`src/rtl/move_scheduler_pkg.sv`:
```
// -----------------------------------------------------------------------------
// move_scheduler_pkg
// Shared game constants: direction codes used by both the move scheduler and
// the collision checker, the scheduler FSM state type, and small helpers for
// button decoding and saturating position steps.
// -----------------------------------------------------------------------------
package move_scheduler_pkg;

  // Direction codes. Horizontal and vertical axes share the same encoding:
  // 1 means "towards larger coordinate" and 2 means "towards smaller".
  localparam logic [1:0] DIR_NONE  = 2'd0;
  localparam logic [1:0] DIR_RIGHT = 2'd1;
  localparam logic [1:0] DIR_LEFT  = 2'd2;
  localparam logic [1:0] DIR_DOWN  = 2'd1;
  localparam logic [1:0] DIR_UP    = 2'd2;

  localparam logic [9:0] POS_MAX = 10'h3FF;

  typedef enum logic [3:0] {
    S_IDLE    = 4'd0,
    S_X_CLR   = 4'd1,
    S_X_START = 4'd2,
    S_X_WAIT  = 4'd3,
    S_X_APPLY = 4'd4,
    S_Y_CLR   = 4'd5,
    S_Y_START = 4'd6,
    S_Y_WAIT  = 4'd7,
    S_Y_APPLY = 4'd8
  } state_t;

  // Decode one axis from its two opposing buttons; both or neither -> NONE.
  function automatic logic [1:0] dir_decode(input logic inc_btn, input logic dec_btn);
    logic [1:0] dir;
    case ({inc_btn, dec_btn})
      2'b10:   dir = DIR_RIGHT;
      2'b01:   dir = DIR_LEFT;
      default: dir = DIR_NONE;
    endcase
    return dir;
  endfunction

  // Move a coordinate by step in the given direction, clamping to [0, POS_MAX].
  function automatic logic [9:0] step_pos(input logic [9:0] pos,
                                          input logic [1:0] dir,
                                          input logic [9:0] step);
    logic [10:0] sum;
    logic [9:0]  res;
    sum = {1'b0, pos} + {1'b0, step};
    case (dir)
      DIR_RIGHT: res = sum[10] ? POS_MAX : sum[9:0];
      DIR_LEFT:  res = (pos < step) ? 10'd0 : (pos - step);
      default:   res = pos;
    endcase
    return res;
  endfunction

endpackage

```
`src/rtl/move_scheduler_if.sv`:
```
// -----------------------------------------------------------------------------
// move_scheduler_if
// Link between the move scheduler (master) and the collision checker (slave).
//   lim_rst_n  master->slave  active-low restart of the checker
//   lim_start  master->slave  one-cycle check start
//   lim_l_r    master->slave  horizontal direction under test
//   lim_u_d    master->slave  vertical direction under test
//   x_pos      master->slave  current player x (top-left pixel)
//   y_pos      master->slave  current player y (top-left pixel)
//   lim_done   slave->master  check finished, sticky until lim_rst_n pulse
//   lim_valid  slave->master  verdict, meaningful while lim_done=1
// -----------------------------------------------------------------------------
interface move_scheduler_if;
  logic       lim_rst_n;
  logic       lim_start;
  logic [1:0] lim_l_r;
  logic [1:0] lim_u_d;
  logic [9:0] x_pos;
  logic [9:0] y_pos;
  logic       lim_done;
  logic       lim_valid;

  modport master (
    output lim_rst_n, lim_start, lim_l_r, lim_u_d, x_pos, y_pos,
    input  lim_done, lim_valid
  );

  modport slave (
    input  lim_rst_n, lim_start, lim_l_r, lim_u_d, x_pos, y_pos,
    output lim_done, lim_valid
  );
endinterface

```
`src/rtl/move_scheduler.sv`:
```
// -----------------------------------------------------------------------------
// move_scheduler
// On each frame tick, samples the direction buttons and asks the collision
// checker about the x move, then the y move, committing each accepted move to
// the player position. Rejected or timed-out moves leave the position alone and
// flag the axis in blocked.
// Ports:
//   clk        system clock
//   rst        asynchronous active-low reset
//   tick       one-cycle frame strobe (ignored while busy)
//   btn_*      level movement requests
//   lim        checker link (master side), also carries x_pos / y_pos
//   busy       high whenever the FSM is not in IDLE
//   blocked    bit0: last x attempt failed, bit1: last y attempt failed
// -----------------------------------------------------------------------------
module move_scheduler
  import move_scheduler_pkg::*;
#(
  parameter logic [9:0] X_INIT  = 10'd150,
  parameter logic [9:0] Y_INIT  = 10'd70,
  parameter logic [9:0] STEP    = 10'd1,
  parameter logic [5:0] TIMEOUT = 6'd40
) (
  input  logic                    clk,
  input  logic                    rst,
  input  logic                    tick,
  input  logic                    btn_left,
  input  logic                    btn_right,
  input  logic                    btn_up,
  input  logic                    btn_down,
  move_scheduler_if.master        lim,
  output logic                    busy,
  output logic [1:0]              blocked
);

  state_t     r_state;
  logic [1:0] r_dx;
  logic [1:0] r_dy;
  logic [5:0] r_cnt;
  logic       r_ok;
  logic [9:0] r_x_pos;
  logic [9:0] r_y_pos;
  logic       r_lim_rst_n;
  logic       r_lim_start;
  logic [1:0] r_lim_l_r;
  logic [1:0] r_lim_u_d;
  logic       r_busy;
  logic [1:0] r_blocked;

  logic [1:0] w_dx;
  logic [1:0] w_dy;
  logic       w_wait_exit;

  assign w_dx = dir_decode(btn_right, btn_left);
  assign w_dy = dir_decode(btn_down, btn_up);

  // The wait ends on the checker's done flag or after TIMEOUT cycles in WAIT.
  assign w_wait_exit = lim.lim_done | ((r_cnt + 6'd1) == TIMEOUT);

  // Scheduler FSM; every output is a register updated with the state.
  always_ff @(posedge clk or negedge rst) begin
    if (!rst) begin
      r_state     <= S_IDLE;
      r_dx        <= DIR_NONE;
      r_dy        <= DIR_NONE;
      r_cnt       <= 6'd0;
      r_ok        <= 1'b0;
      r_x_pos     <= X_INIT;
      r_y_pos     <= Y_INIT;
      r_lim_rst_n <= 1'b0;
      r_lim_start <= 1'b0;
      r_lim_l_r   <= DIR_NONE;
      r_lim_u_d   <= DIR_NONE;
      r_busy      <= 1'b0;
      r_blocked   <= 2'b00;
    end else begin
      // Strobes default inactive; only CLR/START entries pulse them.
      r_lim_rst_n <= 1'b1;
      r_lim_start <= 1'b0;
      case (r_state)
        S_IDLE: begin
          if (tick) begin
            r_dx <= w_dx;
            r_dy <= w_dy;
            if (w_dx != DIR_NONE) begin
              r_state     <= S_X_CLR;
              r_busy      <= 1'b1;
              r_lim_rst_n <= 1'b0;
              r_lim_l_r   <= w_dx;
              r_lim_u_d   <= DIR_NONE;
            end else if (w_dy != DIR_NONE) begin
              r_state     <= S_Y_CLR;
              r_busy      <= 1'b1;
              r_lim_rst_n <= 1'b0;
              r_lim_l_r   <= DIR_NONE;
              r_lim_u_d   <= w_dy;
            end else begin
              r_state <= S_IDLE;
            end
          end else begin
            r_state <= S_IDLE;
          end
        end

        S_X_CLR: begin
          r_state     <= S_X_START;
          r_lim_start <= 1'b1;
        end

        S_X_START: begin
          r_state <= S_X_WAIT;
          r_cnt   <= 6'd0;
        end

        S_X_WAIT: begin
          if (w_wait_exit) begin
            r_state <= S_X_APPLY;
            // A timeout has lim_done low, so it is treated as a rejection.
            r_ok    <= lim.lim_done & lim.lim_valid;
          end else begin
            r_cnt <= r_cnt + 6'd1;
          end
        end

        S_X_APPLY: begin
          if (r_ok) begin
            r_x_pos      <= step_pos(r_x_pos, r_dx, STEP);
            r_blocked[0] <= 1'b0;
          end else begin
            r_blocked[0] <= 1'b1;
          end
          if (r_dy != DIR_NONE) begin
            r_state     <= S_Y_CLR;
            r_lim_rst_n <= 1'b0;
            r_lim_l_r   <= DIR_NONE;
            r_lim_u_d   <= r_dy;
          end else begin
            r_state   <= S_IDLE;
            r_busy    <= 1'b0;
            r_lim_l_r <= DIR_NONE;
            r_lim_u_d <= DIR_NONE;
          end
        end

        S_Y_CLR: begin
          r_state     <= S_Y_START;
          r_lim_start <= 1'b1;
        end

        S_Y_START: begin
          r_state <= S_Y_WAIT;
          r_cnt   <= 6'd0;
        end

        S_Y_WAIT: begin
          if (w_wait_exit) begin
            r_state <= S_Y_APPLY;
            r_ok    <= lim.lim_done & lim.lim_valid;
          end else begin
            r_cnt <= r_cnt + 6'd1;
          end
        end

        S_Y_APPLY: begin
          if (r_ok) begin
            r_y_pos      <= step_pos(r_y_pos, r_dy, STEP);
            r_blocked[1] <= 1'b0;
          end else begin
            r_blocked[1] <= 1'b1;
          end
          r_state   <= S_IDLE;
          r_busy    <= 1'b0;
          r_lim_l_r <= DIR_NONE;
          r_lim_u_d <= DIR_NONE;
        end

        default: begin
          r_state   <= S_IDLE;
          r_busy    <= 1'b0;
          r_lim_l_r <= DIR_NONE;
          r_lim_u_d <= DIR_NONE;
        end
      endcase
    end
  end

  assign lim.lim_rst_n = r_lim_rst_n;
  assign lim.lim_start = r_lim_start;
  assign lim.lim_l_r   = r_lim_l_r;
  assign lim.lim_u_d   = r_lim_u_d;
  assign lim.x_pos     = r_x_pos;
  assign lim.y_pos     = r_y_pos;
  assign busy          = r_busy;
  assign blocked       = r_blocked;

endmodule

```
`src/flat_wrapper.sv`:
```
// flat-port wrapper written by rule: the top's interface ports become plain ports
module move_scheduler_flat import move_scheduler_pkg::*;
#(
  parameter logic [9:0] X_INIT  = 10'd150,
  parameter logic [9:0] Y_INIT  = 10'd70,
  parameter logic [9:0] STEP    = 10'd1,
  parameter logic [5:0] TIMEOUT = 6'd40
)
  (clk, rst, tick, btn_left, btn_right, btn_up, btn_down, busy, blocked, lim_lim_rst_n, lim_lim_start, lim_lim_l_r, lim_lim_u_d, lim_x_pos, lim_y_pos, lim_lim_done, lim_lim_valid);
  move_scheduler_if lim_i ();
  input  logic clk;
  input  logic rst;
  input  logic tick;
  input  logic btn_left;
  input  logic btn_right;
  input  logic btn_up;
  input  logic btn_down;
  output logic busy;
  output logic [1:0] blocked;
  output wire logic [$bits(lim_i.lim_rst_n)-1:0] lim_lim_rst_n;
  output wire logic [$bits(lim_i.lim_start)-1:0] lim_lim_start;
  output wire logic [$bits(lim_i.lim_l_r)-1:0] lim_lim_l_r;
  output wire logic [$bits(lim_i.lim_u_d)-1:0] lim_lim_u_d;
  output wire logic [$bits(lim_i.x_pos)-1:0] lim_x_pos;
  output wire logic [$bits(lim_i.y_pos)-1:0] lim_y_pos;
  input wire logic [$bits(lim_i.lim_done)-1:0] lim_lim_done;
  input wire logic [$bits(lim_i.lim_valid)-1:0] lim_lim_valid;
  assign lim_lim_rst_n = lim_i.lim_rst_n;
  assign lim_lim_start = lim_i.lim_start;
  assign lim_lim_l_r = lim_i.lim_l_r;
  assign lim_lim_u_d = lim_i.lim_u_d;
  assign lim_x_pos = lim_i.x_pos;
  assign lim_y_pos = lim_i.y_pos;
  assign lim_i.lim_done = lim_lim_done;
  assign lim_i.lim_valid = lim_lim_valid;
  move_scheduler #(.X_INIT(X_INIT), .Y_INIT(Y_INIT), .STEP(STEP), .TIMEOUT(TIMEOUT)) u_core (.clk(clk), .rst(rst), .tick(tick), .btn_left(btn_left), .btn_right(btn_right), .btn_up(btn_up), .btn_down(btn_down), .lim(lim_i), .busy(busy), .blocked(blocked));
endmodule
```
`config.mk`:
```
export PLATFORM = ihp-sg13g2
export DESIGN_NAME = move_scheduler_flat
export DESIGN_NICKNAME = d
export VERILOG_FILES = /design/src/rtl/move_scheduler_pkg.sv /design/src/rtl/move_scheduler_if.sv /design/src/rtl/move_scheduler.sv /design/src/flat_wrapper.sv
export SDC_FILE = /design/constraint.sdc
export NUM_CORES = 1
export LEC_CHECK = 0
export BUFFER_PORTS_ARGS = -buffer_cell sg13g2_buf_2
export CORE_UTILIZATION = 35
export CTS_CLUSTER_DIAMETER = 40
export CTS_CLUSTER_SIZE = 7
export DETAILED_ROUTE_END_ITERATION = 8
export GPL_TIMING_DRIVEN = 0
export PLACE_DENSITY_LB_ADDON = 0.25
export SLEW_MARGIN = 20
export SYNTH_ARGS = -nofsm -noshare
export SYNTH_HDL_FRONTEND = slang
export SYNTH_SLANG_ARGS = --single-unit
```
`constraint.sdc`:
```
create_clock -name clk -period 1.95 [get_ports clk]
set_clock_uncertainty 0.2 [all_clocks]
set_input_delay 0.2925 -clock clk [delete_from_list [all_inputs] [get_ports clk]]
set_output_delay 0.2925 -clock clk [all_outputs]
set_load 0.1 [all_outputs]
```
# Word-level counts from Yosys, hierarchy flattened
# Index checks and enable logic that the tools add are counted.
[classes] multipliers=0 add_sub_neg=5 n_bitwise=3 magnitude_cmp=2 n_shift=0 muxes=38 n_reduce_logical=19 eq_ne=23 div_mod_pow=0
[op_table] cell="two-way mux 10 bit" count=4
[op_table] cell="case mux 10 bit (2 select lines)" count=2
[op_table] cell="case mux 4 bit (8 select lines)" count=1
[op_table] cell="adder 10 x 1 -> 11 bit, second input constant" count=2
[op_table] cell="< comparator 10 x 1 -> 1 bit, second input constant" count=2
[op_table] cell="subtractor 10 x 1 -> 10 bit, second input constant" count=2
[op_table] cell="== test 4 x 3 -> 1 bit, second input constant" count=4
[op_table] cell="two-way mux 4 bit" count=4
[op_table] cell="two-way mux 2 bit" count=7
[op_table] cell="case mux 2 bit (2 select lines)" count=3
[op_table] cell="case mux 6 bit (2 select lines)" count=1
[op_table] cell="nonzero test 2 bit" count=6
[op_table] cell="two-way mux 1 bit" count=10
[op_table] cell="AND reduction 3 bit" count=3
[op_table] cell="== test 2 x 1 -> 1 bit, second input constant" count=4
[op_table] cell="== test 2 bit, second input constant" count=4
[op_table] cell="== test 4 x 2 -> 1 bit, second input constant" count=2
[op_table] cell="AND reduction 2 bit" count=4
[op_table] cell="adder 6 x 1 -> 6 bit, second input constant" count=1
[op_table] cell="== test 6 bit, second input constant" count=1
[op_table] cell="two-way mux 3 bit" count=2
[op_table] cell="two-way mux 6 bit" count=1
[op_table] cell="inequality test 2 bit, second input constant" count=3
[op_table] cell="case mux 2 bit (3 select lines)" count=1
[op_table] cell="other kinds (13)" count=16
[word_totals] out_inout_bits=29 rom_bits=0 inputBits=9 ram_bits=0 latch_bits=0 reg_bits=44 mem_count=0 word_cells=104

# Logic depth before layout (Yosys ltp)
# Gate-level depths: netlist (run 1).
[depth] word_depth=7 mapped_depth=6 depth_no_buf=5

# Least setup slack after synthesis (run 1)
# OpenSTA, ideal clock, no wires.
[synth_path] path_kind="register to register" start="register u_core.r_y_pos[0], in the netlist u_core.lim.y_pos[0]" end="register u_core.r_y_pos[8], in the netlist u_core.lim.y_pos[8]" t_required_ps=1627 arrival_ps=1343 setup_ps=123 setup_slack_ps=285 synth_period_minus_slack_ps=1665 path_stages_with_launch=6 n_path_buf=0 cell_sequence="dfrbpq_1 nand2b_2 nor4_2 nand4_1 a21o_1 mux2_1"
[synth_between] elab_chain_cells=3 word_cells_on_any_way=6 cone_classes="2 x add/sub; 1 x order compare; 3 x mux"
[synth_lines] item="from (decl)" line="move_scheduler.sv:42" text="logic [9:0] r_y_pos;"
[synth_lines] item="from (signal assigned)" line="move_scheduler.sv:166" text="r_y_pos <= step_pos(r_y_pos, r_dy, STEP);"
[synth_lines] item="subtractor 10 x 1 -> 10 bit (tied with other cells)" line="move_scheduler_pkg.sv:51" text="DIR_LEFT: res = (pos < step) ? 10'd0 : (pos - step);"
[synth_lines] item="two-way mux 10 bit, on equally long branches" line="move_scheduler_pkg.sv:51, move_scheduler_pkg.sv:50"
[synth_lines] item="case mux 10 bit (2 select lines) (*)" line="move_scheduler_pkg.sv:49" text="case (dir)"
# Mark *: on every way between the ends. The rest lies on a longest branch, timed or not.
# A chain may end at the register's enable or synchronous reset.

# Worst setup path in the final report (run 1)
[layout_path] start="register u_core.r_state[0]" end="register u_core.r_y_pos[1], in the netlist u_core.lim.y_pos[1]"
[layout_between] elab_chain_cells=2
[layout_lines] item="from (decl)" line="move_scheduler.sv:36" text="state_t r_state;"
[layout_lines] item="from (signal assigned)" line="move_scheduler.sv:63" text="r_state <= S_IDLE;"
[layout_lines] item="from (signal assigned)" line="move_scheduler.sv:86" text="r_state <= S_X_CLR;"
[layout_lines] item="from (signal assigned)" line="move_scheduler.sv:92" text="r_state <= S_Y_CLR;"
[layout_lines] item="== test 4 bit" line="move_scheduler.sv:80" text="case (r_state)"
[layout_lines] item="AND reduction 3 bit (no line)"
# No other way between the ends.

==> impl_metrics.yaml, run 1 <==
critical_path:
  slowest_stage: "dfrbpq_1"
  cp-start-kind: "flop"
  endpoint_kind: "flop"
  critPathKind: "reg -> reg"
  cp_data_arrival_time_ns: 1.60
  required_ns: 1.87
  crit_chain: "nor3_1 -> and3_1 -> buf_8 -> buf_1 -> nand2_2 -> buf_1 -> nor4_1 -> a21o_1"
  crit_fanout: 8
  crit_family: "simple AND/OR/NAND/NOR gates"
  path_buf_inv: 3
  max_stage_delay_ns: 0.24
  crit_top_cell: "buf_1"
global_routing:
  antenna_found_initial: 0
  grtUsagemetal3_pct: 9.88
  grt_max_degree: 9
  use_metal4_pct: 0.185
  grt_pass1_vias: 2872
  grt_usage_pct: 6.12
  busiest_layer: "Metal2"
  grt_use_metal2_pct: 15.0
  grt_pass1_wl_mm: 17.3
  grt_overflow: 0
sta:
  period_share_pct: 85.9
  tightest_slew_ns: 0.439
  drv_fanout: 0
  slew_violations: 0
  finalSetupViolations: 0
  whs_ns: 0.0457
  slew-limit-headroom_pct: 82.5
  fmax_mhz: 597
  fin_setup_tns_ns: 0
  final_hold_viol_count: 0
  rsz0062_at_grt: "false"
  finalCriticalPeriod_ns: 1.68
floorplan:
  io_pins: 38
  die_h_um: 157
  core_area_um2: 14200
  num_rows: 31
  tap_cells: 0
  die_area_um2: 24700
  die_w_um: 157
  start_util_pct: 36.6
synth:
  yosysSeqAreaShare_pct: 41.4
  synth_cell_types: 33
  yosysTopAreaCell: "dfrbpq_1"
  syn-num-nets: 374
  synthFlopType: "dfrbpq_1"
  synth_seq_cells: 44
  synthCells: 365
  ys_top_cells_by_area: "dfrbpq_1 (41%), o21ai_1 (6.1%), nand2_1 (5.0%)"
  synth_common_cells: "dfrbpq_1 (44), nand2_1 (36), o21ai_1 (35), inv_1 (30), nor2_1 (28)"
  netlist_area_um2: 5210
  ys_warn_count: 1
  synth.avg_cell_area_um2: 14.3
  synth_top_area_share_pct: 41.4
  yosysMostFrequentCell: "dfrbpq_1"
route:
  dr.pass1.iters: 4
  routed_wl_mm: 10.8
  vias_per_cell: 6.59
  vias: 2891
  drt_iter0_drc: 197
  antenna_left: 0
  drc: 0
  wire_per_inst_um: 24.6
layout:
  fin_cells: 439
  drive_above_1_share_pct: 13.7
  nNetsFinal: 446
  final_area_um2: 5870
  area_growth_pct: 12.7
  diodes: 0
power_and_ir_drop:
  irDropWorstVdd_mv: 10.2
  combPwrFrac_pct: 35.4
  finalPower_w: 0.00310
  switching_share_pct: 35.6
  p_sw_w: 0.00110
  p_leak_nw: 536
  p_clk_share_pct: 12.7
  p_int_w: 0.00200
  p_seq_share_pct: 52.0
  pwr_density_cell_nw_per_um2: 528
hold_path:
  hp-class: "in -> reg"
cts:
  cts_buffer_depth: 2
  htree_levels: 3
  path_clk_slew_ns: 0.05
  cts_root_buf: "buf_4"
  cts_resized: 0
  cts_made_buffers: 9
  insertion_delay_ns: 0.23
  post_cts.repair.setup_buffers: 0
  cts_tree: "built"
  cts.sinks: 44
  ctsHoldBuffers: 0
place:
  dpl.hpwl_mm: 8.37
  gp_congestion: 0.493
  port-buffer-count: 37
  dp_cells: 426
  placed_area_um2: 5720
run:
  maxCapViolCount: 0
outcome:
  status: "finished, final reports clean"
[final timing paths]
path | startpoint | end | slack (ns) | cells after the start
min in group asynchronous | rst | u_core.lim.y_pos[4] | 0.17 | 2
max in group asynchronous | rst | u_core.r_cnt[0] | 0.55 | 5
worst min register to register | u_core.blocked[1] | u_core.blocked[1] | 0.09 | 2
worst max register to register | u_core.r_state[0] | u_core.lim.y_pos[1] | 0.27 | 8
worst max-delay path | u_core.r_state[0] | u_core.lim.y_pos[1] | 0.27 | 8
worst min-delay path | lim_lim_valid | u_core.r_ok | 0.05 | 3
[area by class of cell]
| class | count | area, um2 |
|---|---|---|
| fillers | 937 | 8360 |
| multi-input cells | 279 | 2760 |
| flip-flops and latches | 44 | 2160 |
| repair buffers | 61 | 510 |
| inverters | 30 | 163 |
| plain buffers | 12 | 134 |
| clock buffers | 9 | 131 |
| clock inverters | 4 | 21.8 |
[metrics by stage]
step | util (%) | setup slack [ns]
after floorplan | - | 0.285
after global placement | 39.0 | 0.418
after detailed placement | 40.2 | 0.272
after CTS | 41.3 | 0.285
after global routing | 41.3 | 0.126
final | 41.3 | 0.275
[power by group through the flow]
stage,combinational (W),clock [W],sequential [W]
detailed placement,0.00110,0,0.00163
global route,0.00119,0.000450,0.00163
floorplan,0.000561,0,0.00189
global placement,0.00104,0,0.00164
finish,0.00110,0.000392,0.00161
CTS,0.00110,0.000413,0.00161
[placed cells by master, fill, tap and decap left out, types with 5 or more instances in the layout]
master	n
nand2b_1	16
buf_2	41
nor2b_1	9
nor2_1	28
buf_4	10
nand2_1	36
or3_1	5
nand4_1	14
buf_1	29
a21o_1	9
o21ai_1	35
or2_1	5
xnor2_1	8
a21oi_1	27
mux2_1	8
nor4_1	8
nor3_1	22
nand3_1	11
a22oi_1	11
inv_1	34
dfrbpq_1	44
[tightest hold or removal path, cell delays in order]
cell and delay (ns):
buf_2 0.06, nand3_1 0.04, nand2_1 0.05
[per-layer routing]
layer / wire [um] / vias up
Metal1: - / 1468
Metal2: 5260 / 1333
Metal3: 5020 / 86
Metal4: 473 / 4
Metal5: 36 / -
[state kept, by name (all words and copies together), names as in the netlist]
name                  count
u_core.lim.x_pos         10
u_core.lim.y_pos         10
u_core.r_cnt              6
u_core.r_state            4
u_core.blocked            2
u_core.lim.lim_l_r        2
u_core.lim.lim_u_d        2
u_core.r_dx               2
u_core.r_dy               2
u_core.busy               1
u_core.lim.lim_rst_n      1
u_core.lim.lim_start      1
u_core.r_ok               1
[kinds of logic (layout without fill, tap and decap cells)]
| kind of cell | after synthesis | count (layout) | synth area share, % |
|---|---|---|---|
| muxes | 8 | 8 | 2.79 |
| buffers and inverters | 42 | 116 | 5.71 |
| xor gates and xnor gates | 10 | 10 | 2.79 |
| and+or+nand+nor | 175 | 175 | 31.0 |
| DFF | 44 | 44 | 41.4 |
| AOI/OAI and AO/OA | 86 | 86 | 16.4 |
(Power assumes the default switching activity.)
==> run 2: changes to the inputs <==
Settings changed: CORE_ASPECT_RATIO from default to 0.6.
==> impl_metrics.yaml, run 2 (same netlist as run 1, synthesis figures left out) <==
critical_path:
  slowest_stage: "dfrbpq_1"
  crit_top_cell: "buf_1"
  r2r_end: "u_core.lim.y_pos[1]"
  required_ns: 1.81
  endpoint_kind: "flop"
  path_buf_inv: 3
  r2r-start: "u_core.r_state[0]"
  critPathKind: "reg -> reg"
  max_stage_delay_ns: 0.23
  crit_chain: "nor3_1 -> and3_1 -> buf_8 -> buf_1 -> nand2_2 -> buf_1 -> nor4_1 -> a21o_1"
  crit_fanout: 8
  crit_family: "simple AND/OR/NAND/NOR gates"
  cp_data_arrival_time_ns: 1.57
  r2r_slack_ns: 0.24
  cp-start-kind: "flop"
  reg2regPathDepth: 8
hold_path:
  worstHoldPathCells: 2
  min_from: "u_core.blocked[1]"
  hp-class: "reg -> reg"
  min_to: "u_core.blocked[1]"
floorplan:
  die_area_um2: 24900
  tap_cells: 0
  num_rows: 24
  io_pins: 38
  die_w_um: 193
  core_area_um2: 14200
  die_h_um: 130
  start_util_pct: 36.6
power_and_ir_drop:
  irDropWorstVdd_mv: 5.58
  pwr_density_cell_nw_per_um2: 557
  combPwrFrac_pct: 33.4
  p_clk_share_pct: 17.9
  p_int_w: 0.00217
  p_sw_w: 0.00115
  p_leak_nw: 537
  p_seq_share_pct: 48.7
  switching_share_pct: 34.6
  finalPower_w: 0.00332
global_routing:
  grt_pass1_wl_mm: 17.9
  grt_max_degree: 9
  grt_usage_pct: 6.29
  grt_overflow: 0
  grt_pass1_vias: 2998
  antenna_found_initial: 0
sta:
  fin_setup_tns_ns: 0
  tightest_slew_ns: 0.453
  rsz0062_at_grt: "false"
  period_share_pct: 87.6
  slew-limit-headroom_pct: 81.9
  whs_ns: 0.0908
  finalSetupViolations: 0
  fmax_mhz: 585
  slew_violations: 0
  final_hold_viol_count: 0
  drv_fanout: 0
  finalCriticalPeriod_ns: 1.71
cts:
  path_clk_slew_ns: 0.03
  cts_made_buffers: 9
  cts.sinks: 44
  insertion_delay_ns: 0.18
  htree_levels: 3
  cts_resized: 0
  cts_root_buf: "buf_8"
  ctsHoldBuffers: 0
  cts_tree: "built"
  post_cts.repair.setup_buffers: 0
  cts_buffer_depth: 2
place:
  port-buffer-count: 37
  gp_congestion: 0.481
  dpl.hpwl_mm: 8.76
run:
  maxCapViolCount: 0
layout:
  final_common_cell: "dfrbpq_1"
  diodes: 0
  nNetsFinal: 446
  drive_above_1_share_pct: 13.7
  layout_common_cells: "dfrbpq_1 (44), buf_2 (41), nand2_1 (36)"
  area_growth_pct: 14.3
route:
  drt_iter0_drc: 187
  dr.pass1.iters: 4
  drc: 0
  vias_per_cell: 6.45
  wire_per_inst_um: 25.2
  vias: 2831
  antenna_left: 0
  routed_wl_mm: 11.1
outcome:
  status: "finished, final reports clean"
run 2: worst max-delay path by stage:
stage	slack [ns]	end	cells after the start	startpoint
final	0.24	u_core.lim.y_pos[1]	8	u_core.r_state[0]
after global routing	0.15	u_core.lim.y_pos[1]	8	u_core.r_state[0]
after CTS	0.25	u_core.lim.y_pos[1]	8	u_core.r_state[0]
after detailed placement	0.25	u_core.lim.y_pos[1]	8	u_core.r_state[0]
after global placement	0.36	u_core.lim.lim_l_r[1]	6	btn_right
after floorplan	0.28	u_core.lim.y_pos[8]	5	u_core.lim.y_pos[0]
run 2: worst min-delay path: stages (launching register included):
cell and delay [ns]:
dfrbpq_1 0.18, nand2_1 0.04, o21ai_1 0.04
run 2: layout make-up:
class,instances,area (um2)
Inverter,30,163
Buffer,12,134
Clock inverter,4,21.8
Sequential cell,44,2160
Multi-Input combinational cell,279,2760
Clock buffer,9,212
Fill cell,927,8280
Timing Repair Buffer,61,510
run 2: layer usage:
metal   vias up  wire length, um  GRT usage [%]
Metal2     1325             5030           13.2
Metal3       39             5890           12.0
Metal4        2              144         0.0187
Metal5        -                7              0
Metal1     1465                -              -
run 2: metrics by stage:
| stage | instances | util, % | worst slack (ns) | area [um2] |
|---|---|---|---|---|
| floorplan | 365 | - | 0.285 | 5210 |
| global placement | 402 | 39.0 | 0.355 | 5550 |
| detailed placement | 426 | 40.2 | 0.253 | 5720 |
| CTS | 439 | 41.8 | 0.253 | 5950 |
| global route | 439 | 41.8 | 0.147 | 5950 |
| finish | 439 | 41.8 | 0.241 | 5950 |
run 2: power by group through the flow:
stage	registers [W]	logic, W	clock network, W
detailed placement	0.00163	0.00110	0
floorplan	0.00189	0.000561	0
global route	0.00164	0.00121	0.000648
CTS	0.00162	0.00111	0.000612
finish	0.00162	0.00111	0.000594
global placement	0.00164	0.00105	0
